The PDK used here is ASAP7 with modified .lib files: the timing, capacitance and power values were changed, while the .lef, .gds and wire RC files are unchanged. All results below are for the modified .lib, and differ from what the original PDK gives.

<file path="config.mk">
export PLATFORM = asap7
export DESIGN_NAME = intt_ctrl
export DESIGN_NICKNAME = d
export VERILOG_FILES = /design/src/rtl/intt_pkg.sv /design/src/rtl/intt_wb_delay.sv /design/src/rtl/intt_ctrl.sv
export SDC_FILE = /design/constraint.sdc
export NUM_CORES = 1
export LEC_CHECK = 0
export ABC_AREA = 1
export BUFFER_PORTS_ARGS = -buffer_cell BUFx2_ASAP7_75t_R
export CAP_MARGIN = 20
export CELL_PAD_IN_SITES_DETAIL_PLACEMENT = 1
export CELL_PAD_IN_SITES_GLOBAL_PLACEMENT = 2
export CORE_ASPECT_RATIO = 1.2
export CORE_MARGIN = 1.5
export CORE_UTILIZATION = 35
export CORNER = TC
export DETAILED_ROUTE_END_ITERATION = 8
export HOLD_SLACK_MARGIN = 8.0
export PLACE_DENSITY = 0.67
export REMOVE_ABC_BUFFERS = 1
export SLEW_MARGIN = 30
export SYNTH_ARGS = -nofsm -noshare
export SYNTH_HDL_FRONTEND = slang
export SYNTH_HIERARCHICAL = 1
export SYNTH_MINIMUM_KEEP_SIZE = 0
export SYNTH_SLANG_ARGS = --single-unit
export TC_NLDM_LIB_FILES = /design/modified/asap7sc7p5t_AO_RVT_TT_nldm_211120.lib /design/modified/asap7sc7p5t_INVBUF_RVT_TT_nldm_220122.lib /design/modified/asap7sc7p5t_OA_RVT_TT_nldm_211120.lib /design/modified/asap7sc7p5t_SIMPLE_RVT_TT_nldm_211120.lib /design/modified/asap7sc7p5t_SEQ_RVT_TT_nldm_220123.lib
</file>
<file path="constraint.sdc">
# times in ps, capacitances in fF
create_clock -name clk -period 360 [get_ports clk]
set_input_delay 36 -clock clk [delete_from_list [all_inputs] [get_ports clk]]
set_output_delay 36 -clock clk [all_outputs]
set_load 2 [all_outputs]
</file>
<file path="src/rtl/intt_pkg.sv">
// Shared constants, state encoding and butterfly address helper for the
// inverse-NTT schedule controllers.
package intt_pkg;

  localparam int N            = 256;
  localparam int LAYERS       = 7;
  localparam int ADDR_W       = 8;
  localparam int ZADDR_W      = 7;
  localparam int Q            = 3329;
  localparam int BF_PER_LAYER = 128;

  typedef enum logic [1:0] {
    S_IDLE  = 2'd0,
    S_ISSUE = 2'd1,
    S_DRAIN = 2'd2,
    S_DONE  = 2'd3
  } state_t;

  typedef struct packed {
    logic [ADDR_W-1:0]  a;
    logic [ADDR_W-1:0]  b;
    logic [ZADDR_W-1:0] k;
  } bf_addr_t;

  // Gentleman-Sande indexing: butterfly c of layer l touches j and j+len,
  // with zetas consumed from the top of the table downwards.
  function automatic bf_addr_t bf_addr(input logic [2:0] l, input logic [6:0] c);
    bf_addr_t   r;
    logic [7:0] len;
    logic [7:0] g;
    logic [7:0] off;
    logic [3:0] sh;
    len = 8'd2 << l;
    g   = {1'b0, c} >> (l + 3'd1);
    off = {1'b0, c} & (len - 8'd1);
    sh  = {1'b0, l} + 4'd2;
    r.a = (g << sh) + off;
    r.b = r.a + len;
    r.k = 7'((8'd128 >> l) - 8'd1 - g);
    return r;
  endfunction

endpackage

</file>
<file path="src/rtl/intt_wb_delay.sv">
// Fixed-depth delay line carrying {valid, a, b} from issue to write-back.
module intt_wb_delay #(
  parameter int DEPTH = 25,
  parameter int WIDTH = 17
) (
  input  logic             clk,
  input  logic             clr,
  input  logic [WIDTH-1:0] din,
  output logic [WIDTH-1:0] dout
);

  logic [WIDTH-1:0] sr_q [DEPTH];
  logic [WIDTH-1:0] sr_d [DEPTH];

  always_comb begin
    sr_d[0] = din;
    for (int i = 1; i < DEPTH; i++) begin
      sr_d[i] = sr_q[i-1];
    end
  end

  // Clearing every stage drops in-flight writes of an aborted transform.
  always_ff @(posedge clk) begin
    if (clr) begin
      for (int i = 0; i < DEPTH; i++) begin
        sr_q[i] <= '0;
      end
    end else begin
      sr_q <= sr_d;
    end
  end

  assign dout = sr_q[DEPTH-1];

endmodule

</file>
<file path="src/rtl/intt_ctrl.sv">
// Inverse-NTT schedule controller: issues one butterfly per cycle and
// replays its A/B addresses as write-back addresses after the butterfly latency.
module intt_ctrl
  import intt_pkg::*;
#(
  parameter int BU_LAT = 24,
  parameter int RD_LAT = 1
) (
  input  logic               clk,
  input  logic               rst,
  input  logic               start,
  output logic               busy,
  output logic               done,
  output logic               rd_en,
  output logic [ADDR_W-1:0]  rd_addr_a,
  output logic [ADDR_W-1:0]  rd_addr_b,
  output logic [ZADDR_W-1:0] zeta_addr,
  output logic               wr_en,
  output logic [ADDR_W-1:0]  wr_addr_a,
  output logic [ADDR_W-1:0]  wr_addr_b,
  output logic [2:0]         layer
);

  localparam int L  = RD_LAT + BU_LAT;
  localparam int DW = (L > 1) ? $clog2(L) : 1;
  localparam int WBW = 1 + 2 * ADDR_W;

  state_t             state_q, state_d;
  logic [2:0]         layer_q, layer_d;
  logic [6:0]         c_q, c_d;
  logic [DW-1:0]      dcnt_q, dcnt_d;
  logic               busy_q, busy_d;
  logic               done_q, done_d;
  logic               rd_en_q, rd_en_d;
  logic [ADDR_W-1:0]  rd_a_q, rd_a_d;
  logic [ADDR_W-1:0]  rd_b_q, rd_b_d;
  logic [ZADDR_W-1:0] zeta_q, zeta_d;
  bf_addr_t           nxt;
  logic [WBW-1:0]     wb_out;

  always_comb begin
    state_d = state_q;
    layer_d = layer_q;
    c_d     = c_q;
    dcnt_d  = dcnt_q;
    busy_d  = busy_q;
    done_d  = 1'b0;
    rd_en_d = 1'b0;
    rd_a_d  = rd_a_q;
    rd_b_d  = rd_b_q;
    zeta_d  = zeta_q;
    unique case (state_q)
      S_IDLE: begin
        if (start) begin
          state_d = S_ISSUE;
          layer_d = 3'd0;
          c_d     = 7'd0;
          busy_d  = 1'b1;
          rd_en_d = 1'b1;
        end
      end
      S_ISSUE: begin
        if (c_q == 7'd127) begin
          state_d = S_DRAIN;
          c_d     = 7'd0;
          dcnt_d  = '0;
        end else begin
          c_d     = c_q + 7'd1;
          rd_en_d = 1'b1;
        end
      end
      S_DRAIN: begin
        if (dcnt_q == DW'(L - 1)) begin
          if (layer_q == 3'(LAYERS - 1)) begin
            state_d = S_DONE;
            done_d  = 1'b1;
          end else begin
            state_d = S_ISSUE;
            layer_d = layer_q + 3'd1;
            c_d     = 7'd0;
            rd_en_d = 1'b1;
          end
        end else begin
          dcnt_d = dcnt_q + DW'(1);
        end
      end
      S_DONE: begin
        state_d = S_IDLE;
        busy_d  = 1'b0;
      end
      default: state_d = S_IDLE;
    endcase
    // Addresses are computed for the butterfly about to appear on the outputs.
    nxt = bf_addr(layer_d, c_d);
    if (rd_en_d) begin
      rd_a_d = nxt.a;
      rd_b_d = nxt.b;
      zeta_d = nxt.k;
    end
  end

  always_ff @(posedge clk) begin
    if (rst) begin
      state_q <= S_IDLE;
      layer_q <= 3'd0;
      c_q     <= 7'd0;
      dcnt_q  <= '0;
      busy_q  <= 1'b0;
      done_q  <= 1'b0;
      rd_en_q <= 1'b0;
      rd_a_q  <= '0;
      rd_b_q  <= '0;
      zeta_q  <= '0;
    end else begin
      state_q <= state_d;
      layer_q <= layer_d;
      c_q     <= c_d;
      dcnt_q  <= dcnt_d;
      busy_q  <= busy_d;
      done_q  <= done_d;
      rd_en_q <= rd_en_d;
      rd_a_q  <= rd_a_d;
      rd_b_q  <= rd_b_d;
      zeta_q  <= zeta_d;
    end
  end

  // A butterfly visible on the read port in cycle t writes back in cycle t+L.
  intt_wb_delay #(
    .DEPTH (L),
    .WIDTH (WBW)
  ) u_wb_delay (
    .clk  (clk),
    .clr  (rst),
    .din  ({rd_en_q, rd_a_q, rd_b_q}),
    .dout (wb_out)
  );

  assign busy      = busy_q;
  assign done      = done_q;
  assign rd_en     = rd_en_q;
  assign rd_addr_a = rd_a_q;
  assign rd_addr_b = rd_b_q;
  assign zeta_addr = zeta_q;
  assign layer     = layer_q;
  assign wr_en     = wb_out[WBW-1];
  assign wr_addr_a = wb_out[2*ADDR_W-1:ADDR_W];
  assign wr_addr_b = wb_out[ADDR_W-1:0];

endmodule

</file>
<file path="asap7_excerpts/config.mk">
# Excerpt of asap7/config.mk
# A value set with ?= is a default, which the design's own settings replace.
export DONT_USE_CELLS          = *x1p*_ASAP7* *xp*_ASAP7*
export DONT_USE_CELLS          += SDF* ICG*
export PLACE_DENSITY ?= 0.60
export MIN_ROUTING_LAYER       ?= M2
export MIN_CLK_ROUTING_LAYER   ?= M4
export MAX_ROUTING_LAYER       ?= M7
</file>
<file path="asap7_excerpts/tech.lef">
# Excerpt of asap7/lef/asap7_tech_1x_201209.lef
LAYER M1
  TYPE ROUTING ;
  DIRECTION VERTICAL ;
  PITCH 0.036 ;
  WIDTH 0.018 ;
END M1
LAYER M2
  TYPE ROUTING ;
  DIRECTION HORIZONTAL ;
  WIDTH 0.018 ;
  PITCH 0.045 0.036 ;
END M2
LAYER M3
  TYPE ROUTING ;
  DIRECTION VERTICAL ;
  PITCH 0.036 ;
  WIDTH 0.018 ;
END M3
LAYER M4
  TYPE ROUTING ;
  DIRECTION HORIZONTAL ;
  PITCH 0.048 ;
  WIDTH 0.024 ;
END M4
LAYER M5
  TYPE ROUTING ;
  DIRECTION VERTICAL ;
  PITCH 0.048 ;
  WIDTH 0.024 ;
END M5
LAYER M6
  TYPE ROUTING ;
  DIRECTION HORIZONTAL ;
  PITCH 0.064 ;
  WIDTH 0.032 ;
END M6
LAYER M7
  TYPE ROUTING ;
  DIRECTION VERTICAL ;
  PITCH 0.064 ;
  WIDTH 0.032 ;
  TYPE ROUTING ;
  DIRECTION VERTICAL ;
END M7
# Excerpt of asap7/lef/asap7sc7p5t_28_R_1x_220121a.lef
SITE asap7sc7p5t
  CLASS CORE ;
  SIZE 0.054 BY 0.270 ;
END asap7sc7p5t
</file>
<file path="asap7_excerpts/setRC.tcl">
# Excerpt of asap7/setRC.tcl
# kohm/um and fF/um, for estimates until the routed wires are extracted.
set_layer_rc -layer M2 -resistance 4.62311E-02 -capacitance 1.84542E-01
set_layer_rc -layer M3 -resistance 3.63251E-02 -capacitance 1.53955E-01
set_layer_rc -layer M4 -resistance 2.03083E-02 -capacitance 1.89434E-01
set_layer_rc -layer M5 -resistance 1.93005E-02 -capacitance 1.71593E-01
set_layer_rc -layer M6 -resistance 1.18619E-02 -capacitance 1.76146E-01
set_layer_rc -layer M7 -resistance 1.25311E-02 -capacitance 1.47030E-01
set_wire_rc -signal -resistance 3.23151E-02 -capacitance 1.73323E-01
set_wire_rc -clock -resistance 5.13971E-02 -capacitance 1.44549E-01
</file>
<file path="asap7_excerpts/modified/cells.lib">
/* modified .lib (not the original values) */
/* Excerpt of the modified library that the flow read. It holds, for a selection of cell families,
   the type with the most instances after synthesis. It also covers part of the worst setup path
   after layout. Delay tables are given for some arcs of that path, cut to the rows and columns near
   its slews and loads. Of an arc's conditions, only those that set its delay on the path are kept.
   The other tables are samples, cut to their first index points. Units and nominal conditions, the
   same in each file, are given once. Everything else is left out. */
/* /design/modified/asap7sc7p5t_AO_RVT_TT_nldm_211120.lib (modified) */
library (asap7sc7p5t_AO_RVT_TT_nldm_211120) {
  delay_model : table_lookup;
  capacitive_load_unit (1,ff);
  leakage_power_unit : "1pW";
  time_unit : "1ps";
  voltage_unit : "1V";
  nom_voltage : 0.7;
  lu_table_template (delay_template_7x7_x1) {
    variable_1 : input_net_transition;
    variable_2 : total_output_net_capacitance;
  }
  cell (AO21x1_ASAP7_75t_R) {
    area : 0.08748;
    leakage_power () {
      value : 129.826;
    }
    pin (Y) {
      direction : output;
      function : "(A1 * A2) + (B)";
      timing () {
        related_pin : "A1";
        timing_sense : positive_unate;
        timing_type : combinational;
        cell_fall (delay_template_7x7_x1) {
          index_1 ("5, 10, 20");
          index_2 ("0.72, 1.44, 2.88");
          values ( \
            "16.3536, 18.8749, 23.2398", \
            "17.5699, 20.0945, 24.4676", \
            "20.2747, 22.7895, 27.1652" \
          );
        }
      }
    }
    pin (A1) {
      direction : input;
      capacitance : 0.644989;
    }
    pin (A2) {
      direction : input;
      capacitance : 0.661223;
    }
    pin (B) {
      direction : input;
      capacitance : 0.662055;
    }
  }
}
/* /design/modified/asap7sc7p5t_INVBUF_RVT_TT_nldm_220122.lib (modified) */
library (asap7sc7p5t_INVBUF_RVT_TT_nldm_211120) {
  lu_table_template (delay_template_7x7_x1) {
    variable_1 : input_net_transition;
    variable_2 : total_output_net_capacitance;
  }
  cell (BUFx3_ASAP7_75t_R) {
    area : 0.08748;
    leakage_power () {
      value : 315.139;
    }
    pin (Y) {
      direction : output;
      function : "A";
      timing () {
        related_pin : "A";
        timing_sense : positive_unate;
        timing_type : combinational;
        cell_rise (delay_template_7x7_x1) {
          index_1 ("5, 10, 20");
          index_2 ("1.44, 2.88, 5.76");
          values ( \
            "11.6553, 13.4847, 16.6929", \
            "13.0021, 14.8224, 18.0286", \
            "15.5035, 17.3057, 20.4904" \
          );
        }
      }
    }
    pin (A) {
      direction : input;
      capacitance : 0.837355;
    }
  }
  cell (INVx1_ASAP7_75t_R) {
    area : 0.04374;
    leakage_power () {
      value : 42.9734;
    }
    pin (Y) {
      direction : output;
      function : "!A";
    }
    pin (A) {
      direction : input;
      capacitance : 0.942291;
    }
  }
  cell (INVx2_ASAP7_75t_R) {
    area : 0.05832;
    pin (Y) {
      direction : output;
      function : "!A";
      timing () {
        related_pin : "A";
        timing_sense : negative_unate;
        timing_type : combinational;
        cell_rise (delay_template_7x7_x1) {
          index_1 ("5, 10, 20");
          index_2 ("1.44, 2.88");
          values ( \
            "4.09089, 5.93129", \
            "5.21599, 7.04806", \
            "6.97454, 9.3361" \
          );
        }
      }
    }
    pin (A) {
      direction : input;
      capacitance : 1.81307;
    }
  }
}
/* /design/modified/asap7sc7p5t_OA_RVT_TT_nldm_211120.lib (modified) */
library (asap7sc7p5t_OA_RVT_TT_nldm_211120) {
  lu_table_template (delay_template_7x7_x1) {
    variable_1 : input_net_transition;
    variable_2 : total_output_net_capacitance;
  }
  power_lut_template (power_template_7x7_x1) {
    variable_1 : input_transition_time;
    variable_2 : total_output_net_capacitance;
  }
  cell (OAI21x1_ASAP7_75t_R) {
    area : 0.11664;
    leakage_power () {
      value : 260.558;
    }
    pin (Y) {
      direction : output;
      function : "(!A1 * !A2) + (!B)";
      timing () {
        related_pin : "B";
        timing_sense : negative_unate;
        timing_type : combinational;
        when : "(!A1 * A2)";
        cell_fall (delay_template_7x7_x1) {
          index_1 ("40, 80, 160");
          index_2 ("2.88, 5.76");
          values ( \
            "16.04, 22.0061", \
            "21.1087, 28.9178", \
            "27.5915, 38.1304" \
          );
        }
      }
      internal_power () {
        related_pin : "B";
        when : "(!A1 * A2)";
        rise_power (power_template_7x7_x1) {
          index_1 ("5, 10, 20");
          index_2 ("0.72, 1.44");
          values ( \
            "0.21761, 0.219948", \
            "0.211272, 0.215505", \
            "0.208517, 0.209754" \
          );
        }
      }
    }
    pin (A1) {
      direction : input;
      capacitance : 1.3905;
    }
    pin (A2) {
      direction : input;
      capacitance : 1.19062;
    }
    pin (B) {
      direction : input;
      capacitance : 1.56336;
    }
  }
}
/* /design/modified/asap7sc7p5t_SIMPLE_RVT_TT_nldm_211120.lib (modified) */
library (asap7sc7p5t_SIMPLE_RVT_TT_nldm_211120) {
  lu_table_template (delay_template_7x7_x1) {
    variable_1 : input_net_transition;
    variable_2 : total_output_net_capacitance;
  }
  power_lut_template (power_template_7x7_x1) {
    variable_1 : input_transition_time;
    variable_2 : total_output_net_capacitance;
  }
  cell (AND2x2_ASAP7_75t_R) {
    area : 0.08748;
    leakage_power () {
      value : 221.683;
    }
    pin (Y) {
      direction : output;
      function : "(A * B)";
      timing () {
        related_pin : "B";
        timing_sense : positive_unate;
        timing_type : combinational;
        cell_fall (delay_template_7x7_x1) {
          index_1 ("10, 20");
          index_2 ("1.44, 2.88");
          values ( \
            "10.9699, 12.619", \
            "12.9174, 14.5559" \
          );
        }
      }
    }
    pin (A) {
      direction : input;
      capacitance : 0.570325;
    }
    pin (B) {
      direction : input;
      capacitance : 0.62106;
    }
  }
  cell (NAND2x1_ASAP7_75t_R) {
    area : 0.08748;
    leakage_power () {
      value : 150.539;
    }
    pin (Y) {
      direction : output;
      function : "(!A) + (!B)";
      timing () {
        related_pin : "B";
        timing_sense : negative_unate;
        timing_type : combinational;
        cell_fall (delay_template_7x7_x1) {
          index_1 ("10, 20, 40, 80");
          index_2 ("1.44, 2.88, 5.76");
          values ( \
            "8.32235, 11.6757, 18.3865", \
            "10.6181, 14.374, 21.0483", \
            "13.6884, 18.7654, 26.5313", \
            "17.3242, 24.3165, 34.8714" \
          );
        }
      }
    }
    pin (A) {
      direction : input;
      capacitance : 1.51498;
    }
    pin (B) {
      direction : input;
      capacitance : 1.51521;
    }
  }
  cell (NOR2x1_ASAP7_75t_R) {
    area : 0.08748;
    leakage_power () {
      value : 81.2422;
    }
    pin (Y) {
      direction : output;
      function : "(!A * !B)";
      timing () {
        related_pin : "A";
        timing_sense : negative_unate;
        timing_type : combinational;
        cell_rise (delay_template_7x7_x1) {
          index_1 ("5, 10, 20");
          index_2 ("0.72, 1.44, 2.88");
          values ( \
            "8.16661, 10.6354, 15.4988", \
            "9.48967, 11.9779, 16.8667", \
            "11.5903, 14.3591, 19.2741" \
          );
        }
      }
      internal_power () {
        related_pin : "B";
        rise_power (power_template_7x7_x1) {
          index_1 ("5, 10");
          index_2 ("0.72, 1.44, 2.88");
          values ( \
            "0.145972, 0.148833, 0.150888", \
            "0.141344, 0.145746, 0.146967" \
          );
        }
      }
    }
    pin (A) {
      direction : input;
      capacitance : 1.14155;
    }
    pin (B) {
      direction : input;
      capacitance : 1.15959;
    }
  }
  cell (OR2x2_ASAP7_75t_R) {
    area : 0.08748;
    leakage_power () {
      value : 139.673;
    }
    pin (Y) {
      direction : output;
      function : "(A) + (B)";
    }
    pin (A) {
      direction : input;
      capacitance : 0.77021;
    }
    pin (B) {
      direction : input;
      capacitance : 0.791561;
    }
  }
  cell (OR3x1_ASAP7_75t_R) {
    area : 0.08748;
    pin (Y) {
      direction : output;
      function : "(A) + (B) + (C)";
      timing () {
        related_pin : "B";
        timing_sense : positive_unate;
        timing_type : combinational;
        cell_fall (delay_template_7x7_x1) {
          index_1 ("10, 20");
          index_2 ("1.44, 2.88");
          values ( \
            "22.8309, 27.0467", \
            "24.5328, 28.7462" \
          );
        }
      }
    }
    pin (A) {
      direction : input;
      capacitance : 0.899094;
    }
    pin (B) {
      direction : input;
      capacitance : 0.840654;
    }
    pin (C) {
      direction : input;
      capacitance : 0.841089;
    }
  }
  cell (XNOR2x2_ASAP7_75t_R) {
    area : 0.16038;
    leakage_power () {
      value : 321.69;
    }
    pin (Y) {
      direction : output;
      function : "(A * B) + (!A * !B)";
      timing () {
        related_pin : "A";
        timing_sense : positive_unate;
        timing_type : combinational;
        when : "B";
        cell_rise (delay_template_7x7_x1) {
          index_1 ("5, 10");
          index_2 ("1.44, 2.88");
          values ( \
            "19.4394, 22.72", \
            "20.4643, 23.7446" \
          );
        }
      }
    }
    pin (A) {
      direction : input;
      capacitance : 1.03101;
    }
    pin (B) {
      direction : input;
      capacitance : 0.996769;
    }
  }
}
/* /design/modified/asap7sc7p5t_SEQ_RVT_TT_nldm_220123.lib (modified) */
library (asap7sc7p5t_SEQ_RVT_TT_nldm_220123) {
  lu_table_template (delay_template_7x7) {
    variable_1 : input_net_transition;
    variable_2 : total_output_net_capacitance;
  }
  power_lut_template (passive_power_template_7x1) {
    variable_1 : input_transition_time;
  }
  cell (DFFHQNx1_ASAP7_75t_R) {
    area : 0.2916;
    leakage_power () {
      value : 429.608;
    }
    pin (QN) {
      direction : output;
      function : "IQN";
      timing () {
        related_pin : "CLK";
        timing_sense : non_unate;
        timing_type : rising_edge;
        cell_rise (delay_template_7x7) {
          index_1 ("10, 20");
          index_2 ("5.76, 11.52, 23.04");
          values ( \
            "43.3455, 57.0537, 83.5293", \
            "45.2362, 58.9442, 85.4224" \
          );
        }
      }
    }
    pin (CLK) {
      direction : input;
      capacitance : 0.507968;
      internal_power () {
        when : "(!D * !QN)";
        fall_power (passive_power_template_7x1) {
          index_1 ("5, 10, 20");
          values ( \
            "0.482023, 0.47914, 0.474185" \
          );
        }
      }
    }
    pin (D) {
      direction : input;
      capacitance : 0.59794;
    }
    ff (IQN,IQNN) {
      clocked_on : "CLK";
      next_state : "!D";
    }
  }
}
</file>
# results with the modified .lib
# Word level (Yosys, flattened, before mapping)
# Cells that the tools add are included.
# totals
latchBits,0
out_inout_bits,46
mem_bits_rw,0
mem_count,0
rom_bits,0
elab_cells,94
ff_bits,468
# op_classes
add_sub_neg,10
multipliers,0
n_mux,25
bitwise,3
n_reduce_logical,7
div_mod_pow,0
eq_ne,10
n_lt_le_gt_ge,0
shift,4
# op_table
operator,count
$mux 7,4
$pmux 7 s3,1
$add 8x8->8,2
$mux 5,2
$pmux 5 s2,1
$mux 3,3
$and 7x8->8,1
$mux 2,4
$ne 2x2->1 const B,4
$pmux 2 s4,1
$shl 2x3->8 const A,1
$shl 8x4->8,1
$shr 7x3->8,1
$shr 8x3->7 const A,1
$sub 8x1->8 const B,1
$add 7x1->7 const B,1
$eq 7x7->1 const B,1
$sub 7x1->7 const B,1
$sub 7x7->7,1
$add 3x1->3 const B,2
$mux 1,6
$pmux 3 s2,1
$reduce_and 3->1,2
$add 5x1->5 const B,1
12 further kinds,15

# Logic depth before layout (Yosys ltp)
# depth
word_depth,9
depth_mapped,17
depth_no_buf,17

# By module
# Netlist, hierarchy kept.
# modules_own_cells
module,seq_area_each_um2,area_each_um2,instances,cells_per_inst
intt_wb_delay,123.930,168.472,1,914
intt_ctrl,12.247,44.673,1,418

# Worst setup path after synthesis
# OpenSTA, ideal clock, no wires.
# synth_path
kind,reg2reg
from,reg state_q[1]
to,reg zeta_q[6] (netlist: zeta_addr[6])
period_less_slack_ps,281.1
arrival_ps,270.3
stages_incl_launch_ff,17
slack_ps,78.9
cell_sequence,DFFHQNx1 -> INVx3 -> AND2x4 -> AND3x4 -> AND2x4 -> OAI21x1 -> BUFx6f -> OAI21x1 -> OAI21x1 -> AND2x2 -> AOI21x1 -> AND3x1 -> AND3x1 -> OAI21x1 -> INVx1 -> NOR2x1 -> OAI21x1
# synth_via
elab_chain_len,5
word_cells_on_any_way,11
cone_classes,3 x add/sub; 2 x eq/ne; 2 x shift; 3 x mux; 1 x reduce/logical
# synth_lines
item,line_no,rtl
from (decl),intt_ctrl.sv:28,"state_t state_q, state_d;"
from (signal assigned),intt_ctrl.sv:115,state_q <= state_d;
$eq 2x2->1 / $logic_not 2->1 (equally long branches),intt_ctrl.sv:52,unique case (state_q)
$pmux 3 s2,intt_ctrl.sv:52,
$shr 8x3->7 / $add 3x1->3 (equally long branches),"intt_pkg.sv:39, intt_pkg.sv:34",
$sub 7x1->7 / $shr 7x3->8 (equally long branches),"intt_pkg.sv:39, intt_pkg.sv:34",
$sub 7x7->7,intt_pkg.sv:39,r.k = 7'((8'd128 >> l) - 8'd1 - g);
to (signal assigned),intt_ctrl.sv:124,zeta_q <= zeta_d;
to (decl),intt_ctrl.sv:37,"logic [ZADDR_W-1:0] zeta_q, zeta_d;"
# Several ways; a longest one is shown, not always the timed one.
# A chain may end at the register's enable or synchronous reset.

# Final worst setup path
# layout_path
from,reg state_q[0]
to,reg zeta_q[3] (netlist: zeta_addr[3])
# The elaborated chain is that of the path after synthesis.

# Cells and area after synthesis, for the excerpt's cell types
# synth_cells_by_type
cell_type,count,area_um2
DFFHQNx1,467,136.177
NOR2x1,428,37.441
INVx1,107,4.680
AND2x2,54,4.724
OAI21x1,47,5.482
BUFx3,34,2.974
AO21x1,31,2.712
NAND2x1,12,1.050
OR2x2,7,0.612
OR3x1,5,0.437
INVx2,3,0.175
XNOR2x2,2,0.321
types not in the excerpt (22),135,16.359
total,1332,213.145

# Slew, load and delay along the final worst setup path
# Extracted parasitics: loads include the wires, and delays are computed at the effective capacitance, not at the whole load.
# layout_path_start
kind,reg2reg
launch_clk_at_ps,71.8
# layout_path_arcs
cell_type,pins,edge_in_out,wire_delay_in_ps,in_slew_ps,load_fF,arc_delay_ps
DFFHQNx1,CLK->QN,rise->rise,0.0,14.6,6.88,46.7
INVx1,A->Y,rise->fall,0.3,42.0,2.47,14.4
OR3x1,B->Y,fall->fall,0.2,16.9,2.18,26.1
AO21x1,A1->Y,fall->fall,0.1,15.8,1.30,21.1
AND2x4,A->Y,fall->fall,0.1,11.9,21.08,18.5
INVx4,A->Y,fall->rise,2.6,25.1,7.28,11.1
NAND2x1,B->Y,rise->fall,0.5,14.3,2.01,10.6
OAI21x1,A2->Y,fall->rise,0.2,14.0,13.98,39.1
OAI21x1,B->Y,rise->fall,3.4,86.8,2.90,21.7
AND2x4,B->Y,fall->fall,0.1,25.1,3.07,13.4
OAI21x1,A2->Y,fall->rise,0.2,5.5,6.29,20.4
NAND2x1,B->Y,rise->fall,0.5,40.3,2.23,16.4
AND2x2,B->Y,fall->fall,0.1,20.0,1.30,12.7
OAI21x1,A2->Y,fall->rise,0.1,5.1,1.24,7.9
OAI21x1,A2->Y,rise->fall,0.1,14.3,1.86,8.6
INVx2,A->Y,fall->rise,0.1,11.7,0.67,4.5
# layout_capture
arrival_ps,373.7
t_required_ps,422.3
slack_ps,48.5

# results with the modified .lib
==> run summary <==
Vias in the first global route - 9047
DR WL/cell - 1.69 µm
WHS - 15.1 ps
Vias per cell - 5.84
Int Pwr - 1.78 mW
Yosys warnings - 33
Antenna cell count - 0
Worst clock skew - 9.43 ps
# DRC - 0
Number of buffers added on ports - 48
Status - finished, final reports clean
Crit path time final - 311 ps
Largest net degree at the start of global routing - 100
Final hold vios - 0
FF+latch count, synth - 467
Cell Rows - 99
M4 wire length - 150 µm
Final setup fails - 0
Worst VDD drop - 0.00622 V
Pwr dens - 10900 nW/µm²
Clk Latency, worst-skew pair - 75 ps
Relative slew slack - 3.47%
M2 wire length - 1.14 mm
Die area - 767 µm²
Initial Util - 35.5%
M3 WL post-DR - 1.30 mm
Post-route cell area - 226 µm²
Clock tree buffer depth - 3
Post-synthesis sequential area ratio - 63.9%
Hold crit path type - input pin to flop
Max stage delay on crit path - 47 ps
Layout Utilization - 37.6%
Filler cells - 3073
Pins over their slew limit - 0
Max-capacitance violation count - 0
Total gr overflow - 0
Part of the power in the clock network - 39.7%
Critical path type - flop to flop
Register share of total power - 54.2%
Startpoint Class - flop
Critical path cell sequence - INVx1, OR3x1, AO21x1, AND2x4, INVx4, NAND2x1, OAI21x1, OAI21x1, AND2x4, OAI21x1, NAND2x1, AND2x2, OAI21x1, OAI21x1, INVx2
Placed inst area - 217 µm²
Switching part of the total - 27.5%
Most used cell, CP - OAI21x1
Comb pwr share - 6.1%
RSZ-0062 raised after global routing - false
Slowest cell on the critical path - DFFHQNx1
DP HPWL - 1.74 mm
Crit path capture type - flop
Vias - 9188
H-tree depth - 1
Net Switching - 0.676 mW
Global-route wire length before repair - 4.44 mm
Die W - 25.5 µm
Post-CTS Setup Repair Bufs - 0
Clock root cell - BUFx8
Core area - 600 µm²
CP arrival - 374 ps
Area growth, synth to finish - 6.00%
CTS tree - built
Routed Antenna Nets - 0
Reg clk slew, reported paths - 15 ps
WP data required - 422 ps
Total Routing Usage GR - 4.30%
Synth Instances - 1332
Worst-Margin Slew - 309 ps
# IOs - 49
Mapped cell area - 213 µm²
Die H - 30.0 µm
Routability congestion estimate - 0.552
Syn Area/Cell - 0.160 µm²
Routed WL - 2.66 mm
Crit Path Max Fanout - 18
Static leakage - 299 nW
CTS Buf Count - 21
Drt first pass iters - 3
Ratio of cells with drive above 1 in the final layout - 14.4%
Synth unique cells - 34
Setup TNS - 0 ps
DR iter-0 viols - 247
Max Clk Rate - 3210 MHz
Nets - 1364
Sink Count - 467
Period utilization - 86.5%
==> kinds of logic (layout without fill, tap and decap cells) <==
| group | count (synthesis) | in the layout | share of synthesized area [%] |
|---|---|---|---|
| AOI/OAI and AO/OA | 115 | 115 | 5.90 |
| xor gates and xnor gates | 5 | 5 | 0.390 |
| buffers and inverters | 169 | 212 | 5.59 |
| DFF | 467 | 467 | 63.9 |
| and+or+nand+nor | 576 | 576 | 24.2 |
==> flip-flops by register name, indices dropped and copies added (netlist names) <==
register         flops
zeta_addr            7
rd_en                1
done                 1
rd_addr_b            7
u_wb_delay/sr_d    408
dcnt_q               5
u_wb_delay/dout     17
rd_addr_a            8
state_q              2
c_q                  7
layer                3
busy                 1
==> path summary, 6_finish.rpt <==
kind	cells after the start	end	slack, ps	start
setup / recovery	15	zeta_addr[3]$_SDFFE_PP0P_	49	state_q[0]$_SDFFE_PP0P_
hold / removal	4	busy$_SDFFE_PP0P_	15	start
setup reg to reg	15	zeta_addr[3]$_SDFFE_PP0P_	49	state_q[0]$_SDFFE_PP0P_
hold reg to reg	1	u_wb_delay/sr_d[310]$_SDFF_PP0_	20	u_wb_delay/sr_d[327]$_SDFF_PP0_
==> critical path: cells and delay by family, from the launching register on <==
family,cells,cell delay (ps)
flops,1,47
buf+inv,3,30
simple gates,6,98
compound gates,6,119
==> timing repair <==
action                    in CTS  in global routing
hold endpoints to repair      20                  0
hold buffers                   4                  0
resized for setup              0                  0
==> placed cells by master (no fill, tap or decap), drive strengths merged <==
cell / count
BUF: 88
XNOR2: 3
AND3: 45
NOR2: 440
NAND2: 13
AOI22: 2
OAI21: 47
OAI22: 2
OR3: 5
XOR2: 2
OR2: 7
AO21: 32
AOI221: 1
INV: 122
OA21: 9
CKINVDC: 2
AO32: 5
AND2: 59
AOI21: 13
DFFHQN: 467
AND4: 7
OA211: 4
==> through the flow <==
step,std cells,total power [mW],setup slack [ps]
5_1_grt,1573,2.53,36.1
6_report,1573,2.46,48.5
3_3_place_gp,1532,1.53,58.9
4_1_cts,1573,2.50,51.8
2_1_floorplan,1276,1.46,9.27
3_5_place_dp,1532,1.53,55.0
==> per-layer routing <==
layer | GRT usage [%] | vias up | part of all wire [%]
M1 | - | 4093 | -
M2 | 9.60 | 4864 | 43
M3 | 9.08 | 171 | 49
M4 | 1.26 | 60 | 5.6
M5 | 0.987 | 0 | 2.5
M6 | 0 | 0 | 0
M7 | 0 | - | 0
==> synthesized netlist by cell type <==
library cell,count,share of area (%)
AND2x4,5,0.34
OR2x2,7,0.29
INVx2,3,0.082
AO21x1,31,1.3
XNOR2x1,1,0.082
INVx4,2,0.082
NOR2x1,428,18
OA211x2,4,0.22
INVx1,107,2.2
AND4x1,7,0.34
DFFHQNx1,467,64
INVx3,1,0.034
AO21x2,1,0.048
AOI22x1,2,0.14
BUFx12f,11,1.4
OAI22x1,2,0.14
NAND2x2,1,0.068
OAI21x1,47,2.6
NAND2x1,12,0.49
AND3x1,44,1.8
NOR2x2,12,0.82
XOR2x1,1,0.082
BUFx6f,2,0.14
BUFx2,9,0.31
AOI221x1,1,0.096
BUFx3,34,1.4
OR3x1,5,0.21
AND2x2,54,2.2
AND3x4,1,0.096
XOR2x2,1,0.075
AOI21x1,13,0.71
AO32x1,5,0.27
XNOR2x2,2,0.15
OA21x2,9,0.43
==> power groups by stage <==
stage / combinational, mW / clock (mW) / sequential, mW
2_1_floorplan: 0.0822 / 0 / 1.38
3_3_place_gp: 0.153 / 0 / 1.38
3_5_place_dp: 0.153 / 0 / 1.38
4_1_cts: 0.154 / 1.01 / 1.34
5_1_grt: 0.161 / 1.04 / 1.33
6_report: 0.150 / 0.976 / 1.33
==> cell type report <==
cell class / count / area (µm²) / area share [%]
sequential: 467 / 136 / 60.3
clock inverter: 11 / 1.15 / 0.510
multi-input combinational: 696 / 65.1 / 28.8
inverter: 113 / 5.10 / 2.26
timing repair buffer: 62 / 5.12 / 2.27
clock buffer: 26 / 7.55 / 3.34
tap: 198 / 5.77 / 2.56
Power figures use the tool's default switching activity.
